==> src/rtl/clock_step_controller_if.sv <==
// Handshake bundle between the processor's I/O wait flags and confirms and the
// step controller's clock-enable outputs.
interface clock_step_controller_if;
  logic       enter;
  logic       flagIN;
  logic       flagSend;
  logic       flagReceive;
  logic       send_confirmS;
  logic       send_confirmR;
  logic       step;
  logic       waiting;
  logic [1:0] wait_src;

  modport master (
    output enter, flagIN, flagSend, flagReceive, send_confirmS, send_confirmR,
    input  step, waiting, wait_src
  );

  modport slave (
    input  enter, flagIN, flagSend, flagReceive, send_confirmS, send_confirmR,
    output step, waiting, wait_src
  );
endinterface

==> src/rtl/clock_step_controller.sv <==
// Processor step sequencer: free-running step at DIV_MAX+1 cycles, or one step
// per rising edge of the confirm that matches the highest-priority wait flag.
module clock_step_controller #(
  parameter int CNT_W   = 25,
  parameter int DIV_MAX = 63
) (
  input  logic                    CLOCK,
  input  logic                    reset,
  clock_step_controller_if.slave  bus
);
  typedef enum logic [1:0] {ST_RUN, ST_WAIT, ST_RELEASE} state_t;

  localparam logic [CNT_W-1:0] DIV_MAX_C = CNT_W'(DIV_MAX);

  state_t           state_q, state_d;
  logic [CNT_W-1:0] cnt_q, cnt_d;
  logic             step_q, step_d;
  logic [1:0]       src_q, src_d;
  logic [2:0]       prev_q;

  // Bit 0 = IN, bit 1 = SEND, bit 2 = RECV; wait_src code is bit index + 1.
  logic [2:0] flag, conf, rise;
  logic       sel_flag, sel_conf, sel_rise;

  assign flag = {bus.flagReceive, bus.flagSend, bus.flagIN};
  assign conf = {bus.send_confirmR, bus.send_confirmS, bus.enter};
  assign rise = conf & ~prev_q;

  always_comb begin
    sel_flag = 1'b0;
    sel_conf = 1'b0;
    sel_rise = 1'b0;
    case (src_q)
      2'd1: begin sel_flag = flag[0]; sel_conf = conf[0]; sel_rise = rise[0]; end
      2'd2: begin sel_flag = flag[1]; sel_conf = conf[1]; sel_rise = rise[1]; end
      2'd3: begin sel_flag = flag[2]; sel_conf = conf[2]; sel_rise = rise[2]; end
      default: ;
    endcase
  end

  always_comb begin
    state_d = state_q;
    cnt_d   = cnt_q;
    step_d  = 1'b0;
    src_d   = src_q;
    case (state_q)
      ST_RUN: begin
        if (|flag) begin
          state_d = ST_WAIT;
          cnt_d   = '0;
          src_d   = flag[0] ? 2'd1 : (flag[1] ? 2'd2 : 2'd3);
        end else if (cnt_q == DIV_MAX_C) begin
          cnt_d  = '0;
          step_d = 1'b1;
        end else begin
          cnt_d = cnt_q + 1'b1;
        end
      end
      ST_WAIT: begin
        // A dropped flag wins over a confirm edge in the same cycle.
        if (!sel_flag) begin
          state_d = ST_RUN;
          src_d   = 2'd0;
          cnt_d   = '0;
        end else if (sel_rise) begin
          state_d = ST_RELEASE;
          step_d  = 1'b1;
        end
      end
      ST_RELEASE: begin
        if (!sel_conf) begin
          state_d = ST_RUN;
          src_d   = 2'd0;
          cnt_d   = '0;
        end
      end
      default: begin
        state_d = ST_RUN;
        src_d   = 2'd0;
        cnt_d   = '0;
      end
    endcase
  end

  // History resets high so a confirm held through reset is not seen as a rise.
  always_ff @(posedge CLOCK) begin
    if (reset) begin
      state_q <= ST_RUN;
      cnt_q   <= '0;
      step_q  <= 1'b0;
      src_q   <= 2'd0;
      prev_q  <= 3'b111;
    end else begin
      state_q <= state_d;
      cnt_q   <= cnt_d;
      step_q  <= step_d;
      src_q   <= src_d;
      prev_q  <= conf;
    end
  end

  assign bus.step     = step_q;
  assign bus.waiting  = (state_q == ST_WAIT);
  assign bus.wait_src = src_q;
endmodule

==> src/flat_wrapper.sv <==
// flat-port wrapper written by rule: the top's interface ports become plain ports
module clock_step_controller_flat 
#(
  parameter int CNT_W   = 25,
  parameter int DIV_MAX = 63
)
  (CLOCK, reset, bus_enter, bus_flagIN, bus_flagSend, bus_flagReceive, bus_send_confirmS, bus_send_confirmR, bus_step, bus_waiting, bus_wait_src);
  clock_step_controller_if bus_i ();
  input  logic CLOCK;
  input  logic reset;
  input wire logic [$bits(bus_i.enter)-1:0] bus_enter;
  input wire logic [$bits(bus_i.flagIN)-1:0] bus_flagIN;
  input wire logic [$bits(bus_i.flagSend)-1:0] bus_flagSend;
  input wire logic [$bits(bus_i.flagReceive)-1:0] bus_flagReceive;
  input wire logic [$bits(bus_i.send_confirmS)-1:0] bus_send_confirmS;
  input wire logic [$bits(bus_i.send_confirmR)-1:0] bus_send_confirmR;
  output wire logic [$bits(bus_i.step)-1:0] bus_step;
  output wire logic [$bits(bus_i.waiting)-1:0] bus_waiting;
  output wire logic [$bits(bus_i.wait_src)-1:0] bus_wait_src;
  assign bus_i.enter = bus_enter;
  assign bus_i.flagIN = bus_flagIN;
  assign bus_i.flagSend = bus_flagSend;
  assign bus_i.flagReceive = bus_flagReceive;
  assign bus_i.send_confirmS = bus_send_confirmS;
  assign bus_i.send_confirmR = bus_send_confirmR;
  assign bus_step = bus_i.step;
  assign bus_waiting = bus_i.waiting;
  assign bus_wait_src = bus_i.wait_src;
  clock_step_controller #(.CNT_W(CNT_W), .DIV_MAX(DIV_MAX)) u_core (.CLOCK(CLOCK), .reset(reset), .bus(bus_i));
endmodule
==> config.mk <==
export PLATFORM = asap7
export DESIGN_NAME = clock_step_controller_flat
export DESIGN_NICKNAME = d
export VERILOG_FILES = /design/src/rtl/clock_step_controller_if.sv /design/src/rtl/clock_step_controller.sv /design/src/flat_wrapper.sv
export SDC_FILE = /design/constraint.sdc
export NUM_CORES = 1
export LEC_CHECK = 0
export BUFFER_PORTS_ARGS = -buffer_cell BUFx2_ASAP7_75t_R
export CAP_MARGIN = 20
export CORE_UTILIZATION = 60
export CORNER = TC
export CTS_CLUSTER_SIZE = 8
export DETAILED_ROUTE_END_ITERATION = 16
export PLACE_DENSITY = 0.89
export SYNTH_ARGS = -nofsm -noshare
export SYNTH_HDL_FRONTEND = slang
export SYNTH_SLANG_ARGS = --single-unit
==> constraint.sdc <==
# times in ps, capacitances in fF
create_clock -name CLOCK -period 360 [get_ports CLOCK]
set_input_delay 72 -clock CLOCK [delete_from_list [all_inputs] [get_ports CLOCK]]
set_output_delay 72 -clock CLOCK [all_outputs]
set_load 0.5 [all_outputs]
# --- Yosys cells after proc, flatten, opt, wreduce, memory -nomap -nowiden ---
# Index checks and enable logic that the tools add are counted.
totals:
  register_bits: 33
  latch_bits: 0
  mem_bits_rw: 0
  rom_bits: 0
  out_inout_bits: 4
  elab_cells: 46
  mem_count: 0
classes:
  add_sub_neg: 1
  mul: 0
  div: 0
  n_lt_le_gt_ge: 0
  eq_ne: 10
  n_shift: 0
  muxes: 23
  bitwise_logic: 2
  n_reduce_logical: 5
op_table:
  columns: ["cell", "count"]
  rows:
  - ["25-bit 2-to-1 mux", 4]
  - ["25-bit one-hot mux with 3 select lines", 1]
  - ["25-bit by 1-bit adder with 25-bit output, second input constant", 1]
  - ["25-bit by 6-bit equality test with 1-bit output, second input constant", 1]
  - ["2-bit 2-to-1 mux", 7]
  - ["2-bit one-hot mux with 3 select lines", 2]
  - ["1-bit one-hot mux with 3 select lines", 3]
  - ["2-bit equality test, second input constant", 3]
  - ["3-bit AND reduction", 2]
  - ["1-bit 2-to-1 mux", 5]
  - ["2-bit by 1-bit equality test with 1-bit output, second input constant", 2]
  - ["2-bit != test, second input constant", 2]
  - ["3-bit AND", 1]
  - ["3-bit != test, second input constant", 1]
  - ["3-bit inverter", 1]
  - ["3-bit OR reduction", 1]
  - ["2-bit logical NOT", 1]
  - ["2-bit by 1-bit != test with 1-bit output, second input constant", 1]
  - ["1-bit one-hot mux with 2 select lines", 1]
  - ["2-bit AND reduction", 1]

# --- Logic depth before layout (Yosys ltp) ---
# Gate-level depths: netlist (run 1).
logic_depth:
  word_depth: 6
  ltp_mapped: 8
  ltp_nobuf: 6

# --- Least setup slack after synthesis (run 1) ---
# Ideal clock, no wire load.
synth_timing:
  path_type: "reg2reg"
  from: "reg u_core.cnt_q[0]"
  to: "reg u_core.cnt_q[17]"
  arrival_time_ps: 323.2
  required_time_ps: 353.2
  path_slack_ps: 30.0
  path_stages_with_launch: 8
  path_buffers: 1
  synth_period_minus_slack_ps: 330.0
  cell_sequence: "DFFHQNx1 OR4x1 OR4x1 OR2x2 OR4x1 BUFx6f OR4x1 OA211x2"
synth_between:
  elab_chain_cells: 4
  elab_cells_between_ends: 5
  classes_between: "add/sub: 1; eq/ne: 1; mux: 3"
synth_rtl:
  columns: ["item", "line_no", "text"]
  rows:
  - ["from (decl)", "clock_step_controller.sv:16", "logic [CNT_W-1:0] cnt_q, cnt_d;"]
  - ["from (signal assigned)", "clock_step_controller.sv:95", "cnt_q <= cnt_d;"]
  - ["25-bit by 1-bit adder with 25-bit output or 25-bit by 6-bit equality test with 1-bit output (tied branches)", "clock_step_controller.sv:56, clock_step_controller.sv:52", null]
  - ["25-bit 2-to-1 mux *", "clock_step_controller.sv:52", "end else if (cnt_q == DIV_MAX_C) begin"]
  - ["25-bit 2-to-1 mux *", "clock_step_controller.sv:48", "if (|flag) begin"]
  - ["25-bit one-hot mux with 3 select lines *", "clock_step_controller.sv:46", "case (state_q)"]
# Every way passes the cells marked *; elsewhere a longest branch is shown, timed or not.
# A chain may end at the register's enable or synchronous reset.

# --- Worst setup path after layout (run 1) ---
layout_timing:
  from: "reg u_core.cnt_q[3]"
  to: "reg u_core.cnt_q[17]"
# Same word-level chain as after synthesis.

==> impl_metrics.toml, run 1 <==
[floorplanning]
dieArea_um2 = 70.4
dieWidth_um = 8.39
rows = 23
core_um2 = 39.2
die_h_um = 8.39
initial_core_util_pct = 62.4
ios = 12

[yosys]
syn_inst = 185
netlist-cell-type-count = 27
syn-mean-instance-area_um2 = 0.132
synthTopCellsByCount = "33 x DFFHQNx1, 15 x AND3x1, 14 x OR3x1, 13 x OAI21x1"
ys_seq_area_share_pct = 39.3
syn_nets = 193
syn_area_um2 = 24.5
synth.area.top_cells = "DFFHQNx1 39%, OAI21x1 6.2%, OA211x2 5.7%"
synth_area_leader_cell = "DFFHQNx1"
synth_most_common_cell = "DFFHQNx1"
yosys_warnings = 1
ys_ff_latch = 33
async_reset_ff_share_pct = 0
synth_ff_type = "DFFHQNx1"
synth_top_area_share_pct = 39.3

[power]
ir_drop_mv = 2.34
pwr-share-comb_pct = 12.1
p_clk_share_pct = 29.0
leakagePower_uw = 0.0243
p_sw_uw = 49.0
power_uw = 193
p_int_uw = 144
seqPwrFrac_pct = 58.9
p_per_area_nw_per_um2 = 7170
p_sw_share_pct = 25.4

[global_route]
grt_max_degree = 22
first_global_vias = 1653
overflow = 0
grt_pass1_wl_um = 693
grt_usage_pct = 7.87

[worst_setup_path]
critPathRequiredTime_ps = 409
cp.arrival_ps = 391
cp_num_buf_inv = 0
ff2ff_path_depth = 6
r2r_end = "u_core.cnt_q[17]"
r2r_start = "u_core.cnt_q[3]"
critPathTopFamily = "simple AND/OR/NAND/NOR gates"
r2r_slack_ps = 18
cpMostUsedCell = "OR4x1"
slowest_delay_ps = 66
worstSetupPathType = "flop to flop"
startpoint_type = "flop"
critPathCaptureType = "flop"
worstPathMaxFanout = 5
crit_chain = "OR4x1 -> OR4x1 -> OR2x2 -> OR4x1 -> OR4x1 -> OA211x2"
worst_path_max_delay_cell = "DFFHQNx1"

[cells_and_area]
diodes = 0
finalNonFillerCells = 244
post-route-cell-area_um2 = 26.9
area_delta_synth_final_pct = 9.76
nNetsFinal = 206
drive_above_1_share_pct = 29.8
nFillCells = 177

[clock_tree]
clock_latency_ps = 51
cts-root-buf = "BUFx2"
ctsHoldBuffers = 0
path_clk_slew_ps = 28
cts_sinks = 33
cts_resized = 0
cts_buffers = 5
cts_setup_buffers = 0
htree_levels = 2
cts_tree = "done"
clock_path_buffers = 2

[worst_hold_path]
hold_start = "reset"
hold_depth = 2
hold_end = "u_core.bus.wait_src[1]"
hp-class = "input port to flop"

[sta]
maxSlewViolCount = 0
period_share_pct = 95.0
hold_viol = 0
tightestPinTransition_ps = 93.8
fmax_ghz = 2.92
period_needed_ps = 342
skew_ps = 4.16
setup_slack_ps = 17.8
setup-tns-final_ps = 0
maxSlewHeadroom_pct = 70.7
grt_setup_unrepaired = "no"
setup_viol = 0

[detailed_routing]
drtIter0Drc = 44
first_pass_iters = 3
viasPerCell = 7.09
num_vias = 1729
drt_drc_violations_left = 0
ant_nets = 0
wl_per_cell_um = 1.72
drt-total-wl_um = 420

[placement]
dpl-instance-area_um2 = 26.3
dpl_worst_slack_ps = 22.8
gp_congestion = 0.477
placed_cells = 237
hpwl_um = 313
port_buffers = 11

[flow_run]
max_cap_viol_count = 0

[outcome]
status = "completed"
## routing by layer
layer	wire length (um)	vias up	global-route usage, %
M7	0	-	0
M6	0	0	0
M5	17	0	2.96
M4	28	20	2.58
M3	214	89	16.3
M2	158	920	16.6
M1	-	700	-
## flip-flops by register name, summed over array words and instances, names as in the netlist
| register | cells |
|---|---|
| u_core.state_q | 2 |
| u_core.cnt_q | 25 |
| u_core.bus.step | 1 |
| u_core.bus.wait_src | 2 |
| u_core.prev_q | 3 |
## final cells by class
class | instances | area [um^2] | share of cell area [%]
Inverter | 12 | 0.525 | 1.95
Timing Repair Buffer | 16 | 1.30 | 4.83
Tap cell | 46 | 1.34 | 4.99
Multi-Input combinational cell | 130 | 13.5 | 50.4
Sequential cell | 33 | 9.62 | 35.8
Clock buffer | 7 | 0.554 | 2.06
## stage by stage
step                      utilization, %  hold WS [ps]
final                               68.5          32.6
after global routing                68.5          30.1
after CTS                           68.5          32.2
after detailed placement            67.1          61.0
after global placement              67.1          59.3
after floorplan                        -          56.0
## power by group through the flow
stage                     Combinational [uW]  Clock, uW  Sequential (uW)
after floorplan                         18.3          0              117
after global placement                  22.7          0              118
after detailed placement                23.1          0              118
after CTS                               23.2       56.5              114
after global routing                    24.2       59.0              114
final                                   23.3       56.0              114
## layout by cell type (no fill, tap or decap)
cell / count
XOR2x2: 2
OR4x1: 12
AND4x1: 6
NOR3x1: 2
OA211x2: 12
BUFx6f: 1
AO21x1: 6
AND5x1: 2
INVx1: 12
NAND2x1: 11
OR3x1: 14
BUFx4f: 1
AO32x1: 1
AO22x1: 1
NAND3x1: 1
OR5x1: 2
BUFx2: 17
AOI211x1: 2
AOI21x1: 1
OR2x2: 9
AOI221x1: 1
AND2x2: 8
OA31x2: 2
OAI21x1: 13
BUFx3: 4
DFFHQNx1: 33
OA21x2: 3
AND3x1: 15
NOR2x1: 4
## logic make-up after synthesis
family | Yosys count | share of synthesized area [%]
buffers and inverters | 22 | 5.42
and+or+nand+nor | 86 | 33.2
xor gates and xnor gates | 2 | 1.31
AOI/OAI and AO/OA | 42 | 20.8
DFF | 33 | 39.3
## how the worst max path moves through the flow
stage | start | to | slack, ps | cells past startpoint
finish | u_core.cnt_q[3] | u_core.cnt_q[17] | 18 | 6
global route | u_core.cnt_q[3] | u_core.cnt_q[17] | 13 | 6
CTS | u_core.cnt_q[3] | u_core.cnt_q[17] | 19 | 6
floorplan | u_core.cnt_q[0] | u_core.cnt_q[17] | 30 | 7
global placement | u_core.cnt_q[3] | u_core.cnt_q[16] | 27 | 7
detailed placement | u_core.cnt_q[3] | u_core.cnt_q[14] | 23 | 7
Power figures use the tool's default switching activity.
==> run 2: changes to the inputs <==
- CORE_MARGIN: not set -> 1.2
==> run 2 against run 1 <==
- clock skew is 0.051 ps lower
- worst hold slack better by 0.51 ps
- global-route usage down 0.67 points
- clock power fell by 1%
- largest power group unchanged
- critical path depth stayed put
- critical path type unchanged
- via count up 3.6%
- core utilization unchanged
- final cell count stayed put
==> impl_metrics.toml, run 2 (synthesis gave the netlist of run 1 again) <==
[detailed_routing]
viasPerCell = 7.34
drt_drc_violations_left = 0
ant_nets = 0
first_pass_iters = 4
wl_m2_um = 163
drt-total-wl_um = 427
wl_per_cell_um = 1.75
drtIter0Drc = 36
wl_m4_um = 30
m3WireLength_um = 213
num_vias = 1791

[sta]
period_needed_ps = 343
period_share_pct = 95.2
maxSlewHeadroom_pct = 72.5
tightestPinTransition_ps = 88.1
hold_viol = 0
fmax_ghz = 2.92
skew_ps = 4.11
setup_viol = 0
maxSlewViolCount = 0
setup-tns-final_ps = 0
grt_setup_unrepaired = "no"

[flow_run]
max_cap_viol_count = 0

[clock_tree]
htree_levels = 2
ctsHoldBuffers = 0
clock_latency_ps = 51
cts_setup_buffers = 0
clock_path_buffers = 2
cts_buffers = 5
cts_resized = 0
cts-root-buf = "BUFx2"
cts_sinks = 33
cts_tree = "done"
path_clk_slew_ps = 28

[worst_setup_path]
cp.arrival_ps = 391
slowest_delay_ps = 67
startpoint_type = "flop"
critPathTopFamily = "simple AND/OR/NAND/NOR gates"
cpMostUsedCell = "OR4x1"
cp_num_buf_inv = 0
critPathCaptureType = "flop"
crit_chain = "OR4x1 -> OR4x1 -> OR2x2 -> OR4x1 -> OR4x1 -> OA211x2"
worstPathMaxFanout = 5
worstSetupPathType = "flop to flop"
critPathRequiredTime_ps = 408
worst_path_max_delay_cell = "DFFHQNx1"

[global_route]
grt_max_degree = 22
grt_pass1_wl_um = 729
first_global_vias = 1641
overflow = 0
grt_usage_pct = 7.20

[power]
leakagePower_uw = 0.0243
p_int_uw = 144
power_uw = 192
pwr-share-comb_pct = 12.4
ir_drop_mv = 2.42
seqPwrFrac_pct = 58.8
p_per_area_nw_per_um2 = 7160
p_sw_uw = 48.6
p_clk_share_pct = 28.8
p_sw_share_pct = 25.2

[cells_and_area]
nNetsFinal = 206
largest_registers = "u_core.cnt_q (25), u_core.prev_q (3)"
post-route-cell-area_um2 = 26.9
largest_reg_flops = 25
layout_common_cells = "33 x DFFHQNx1, 17 x BUFx2, 15 x AND3x1, 14 x OR3x1, 13 x OAI21x1"
area_delta_synth_final_pct = 9.76
drive_above_1_share_pct = 29.8
diodes = 0
final_common_cell = "DFFHQNx1"
regMostFlops = "u_core.cnt_q"

[floorplanning]
ios = 12
initial_core_util_pct = 62.4
dieWidth_um = 8.79
dieArea_um2 = 77.2
die_h_um = 8.79
core_um2 = 39.2
rows = 23

[placement]
port_buffers = 11
gp_congestion = 0.487
dpl-instance-area_um2 = 26.3
hpwl_um = 327

[worst_hold_path]
hp-class = "input port to flop"

[outcome]
status = "completed"
==> run 2: cell counts in the layout (fill, tap and decap cells not counted) <==
No cell type changed its count.
==> run 2: per-layer routing <==
metal  share of wire, %  global-route usage [%]  vias up
M2                   38                    15.7      967
M7                    0                       0        -
M5                  4.4                    3.06        0
M1                    -                       -      700
M4                  7.0                    2.29       25
M3                   50                    14.0       99
M6                    0                       0        0
==> run 2: power groups by stage <==
stage | clock network, uW | logic [uW] | registers (uW)
after global placement | 0 | 23.1 | 118
final | 55.4 | 23.9 | 113
after floorplan | 0 | 18.3 | 117
after detailed placement | 0 | 23.7 | 118
after global routing | 59.9 | 24.9 | 113
after CTS | 56.4 | 23.8 | 113
==> run 2: final timing paths <==
check | start | end | slack (ps) | depth (start not counted)
min reg2reg | u_core.cnt_q[8] | u_core.cnt_q[8] | 63 | 1
min | reset | u_core.bus.wait_src[1] | 33 | 2
max reg2reg | u_core.cnt_q[3] | u_core.cnt_q[17] | 17 | 6
max | u_core.cnt_q[3] | u_core.cnt_q[17] | 17 | 6
==> run 2: final cells by class <==
type,count,area [um^2]
multi-input combinational,130,13.5
fill,194,12.3
sequential,33,9.62
tap,46,1.34
timing repair buffer,16,1.30
clock buffer,7,0.554
inverter,12,0.525
==> run 2: through the flow <==
stage / util (%) / instances / hold slack, ps / setup WS [ps]
after floorplan: - / 185 / 56.0 / 30.0
after global placement: 67.1 / 237 / 59.3 / 27.5
after detailed placement: 67.1 / 237 / 62.8 / 21.4
after CTS: 68.5 / 244 / 31.7 / 18.2
after global routing: 68.5 / 244 / 30.3 / 11.4
final: 68.5 / 244 / 33.1 / 17.1
==> run 3: changes to the inputs <==
- ABC_AREA: not set -> 1
- CORE_MARGIN: 1.2 -> 3
- CTS_CLUSTER_DIAMETER: not set -> 50
- PLACE_DENSITY: 0.89 -> 0.88
==> run 3 against run 2 <==
- critical path depth rose by 1
- sequential power barely moved
- largest power group unchanged
- register-to-register slack better by 37 ps
- largest cell class unchanged
- highest routed layer unchanged
- clock skew grew 0.80 ps
- sequential share of layout area decreased by 9.1 points
- synthesized cell count increased by 51%
- combinational power decreased by 15%
- non-clock buffer count shrank 1
==> impl_metrics.toml, run 3 <==
[power]
seqPwrFrac_pct = 57.8
p_clk_share_pct = 31.6
p_per_area_nw_per_um2 = 5370
p_int_uw = 140
power_uw = 194
p_sw_share_pct = 27.6
pwr-share-comb_pct = 10.5
leakagePower_uw = 0.0301
ir_drop_mv = 1.29
p_sw_uw = 53.5

[detailed_routing]
wl_per_cell_um = 1.64
num_vias = 2220
drtIter0Drc = 50
drt-total-wl_um = 566
drt_drc_violations_left = 0
first_pass_iters = 4
viasPerCell = 6.43
ant_nets = 0

[global_route]
first_global_vias = 2126
grt_pass1_wl_um = 970
grt_usage_pct = 4.04
overflow = 0
grt_max_degree = 21

[sta]
maxSlewViolCount = 0
period_needed_ps = 306
skew_ps = 4.91
whs_ps = 41.3
period_share_pct = 84.9
setup-tns-final_ps = 0
setup_viol = 0
tightestPinTransition_ps = 112
hold_viol = 0
maxSlewHeadroom_pct = 65.1
fmax_ghz = 3.27
grt_setup_unrepaired = "no"

[clock_tree]
cts_sinks = 33
cts_buffers = 5
cts_tree = "done"
ctsHoldBuffers = 0
clock_latency_ps = 53
clock_path_buffers = 2
path_clk_slew_ps = 32
cts-root-buf = "BUFx2"
htree_levels = 2
cts_setup_buffers = 0
cts_resized = 0

[floorplanning]
die_h_um = 13.5
rows = 26
dieWidth_um = 13.5
ios = 12
core_um2 = 52.3
initial_core_util_pct = 64.2
dieArea_um2 = 182

[worst_hold_path]
hp-class = "input port to flop"

[yosys]
netlist-cell-type-count = 27
synth.area.top_cells = "DFFHQNx1 29%, NOR2x1 11%, NAND2x1 9.4%"
synth_area_leader_cell = "DFFHQNx1"
syn_nets = 288
synth_top_area_share_pct = 28.6
syn_inst = 280
yosys_warnings = 1
ys_seq_area_share_pct = 28.6
synth_ff_type = "DFFHQNx1"
syn_area_um2 = 33.6
async_reset_ff_share_pct = 0
synth_most_common_cell = "NOR2x1"
synthTopCellsByCount = "44 x NOR2x1, 36 x NAND2x1, 33 x DFFHQNx1, 26 x INVx1, 25 x AOI21x1"
ys_ff_latch = 33
syn-mean-instance-area_um2 = 0.120

[worst_setup_path]
worst_path_max_delay_cell = "DFFHQNx1"
critPathCaptureType = "flop"
worstSetupPathType = "flop to flop"
startpoint_type = "flop"
slowest_delay_ps = 87
critPathRequiredTime_ps = 401
worstPathMaxFanout = 20
critPathTopFamily = "flip-flops"
cp.arrival_ps = 347
crit_chain = "INVx2 -> AND3x1 -> OAI21x1 -> BUFx3 -> NAND3x1 -> XNOR2x2 -> NOR2x1"
cp_num_buf_inv = 2

[outcome]
status = "completed"

[cells_and_area]
layout_common_cells = "44 x NOR2x1, 36 x NAND2x1, 33 x DFFHQNx1, 26 x INVx1, 25 x AOI21x1"
drive_above_1_share_pct = 21.2
largest_reg_flops = 25
diodes = 0
area_delta_synth_final_pct = 7.33
finalNonFillerCells = 345
final_common_cell = "NOR2x1"
nNetsFinal = 300
largest_registers = "u_core.cnt_q (25), u_core.prev_q (3)"
regMostFlops = "u_core.cnt_q"
post-route-cell-area_um2 = 36.1

[placement]
hpwl_um = 437
port_buffers = 11
placed_cells = 337
gp_congestion = 0.561
dpl-instance-area_um2 = 35.4

[flow_run]
max_cap_viol_count = 0
-- run 3: worst paths after layout --
path	start	to	slack, ps	cells after the start
worst min register to register	u_core.cnt_q[24]	u_core.cnt_q[24]	74	2
worst max-delay path	u_core.bus.wait_src[0]	u_core.cnt_q[13]	54	7
worst max register to register	u_core.bus.wait_src[0]	u_core.cnt_q[13]	54	7
worst min-delay path	bus_enter	u_core.prev_q[0]	41	2
-- run 3: layout make-up --
| type | count | area [um^2] |
|---|---|---|
| multi-input combinational | 209 | 21.8 |
| inverter | 28 | 1.27 |
| sequential | 33 | 9.62 |
| timing repair buffer | 15 | 1.21 |
| clock buffer | 7 | 0.554 |
| fill | 286 | 16.2 |
| tap | 52 | 1.52 |
| clock inverter | 1 | 0.0729 |
-- run 3: power groups by stage --
stage | logic [uW] | registers [uW] | clock network [uW]
after floorplan | 17.9 | 116 | 0
after global placement | 20.3 | 117 | 0
after detailed placement | 20.5 | 117 | 0
after CTS | 20.5 | 112 | 62.1
after global routing | 21.6 | 112 | 65.7
final | 20.4 | 112 | 61.2
-- run 3: layer usage --
metal  vias up  track usage [%]  wire length [um]
M1         927                -                 -
M2        1187             8.98               227
M3          87             7.71               269
M4          19             1.25                45
M5           0             1.66                24
M6           0                0                 0
M7           -                0                 0
-- run 3: logic make-up after synthesis --
family | share of synthesized area, %
buf+inv | 6.42
simple gates | 40.4
flops | 28.6
compound gates | 19.3
xor+xnor | 5.25
-- run 3: per-stage QoR --
step | setup WS, ps | util, %
final | 54.3 | 69.0
after global routing | 44.7 | 69.0
after CTS | 56.8 | 69.0
after detailed placement | 56.6 | 67.8
after global placement | 62.1 | 67.8
after floorplan | 87.7 | -
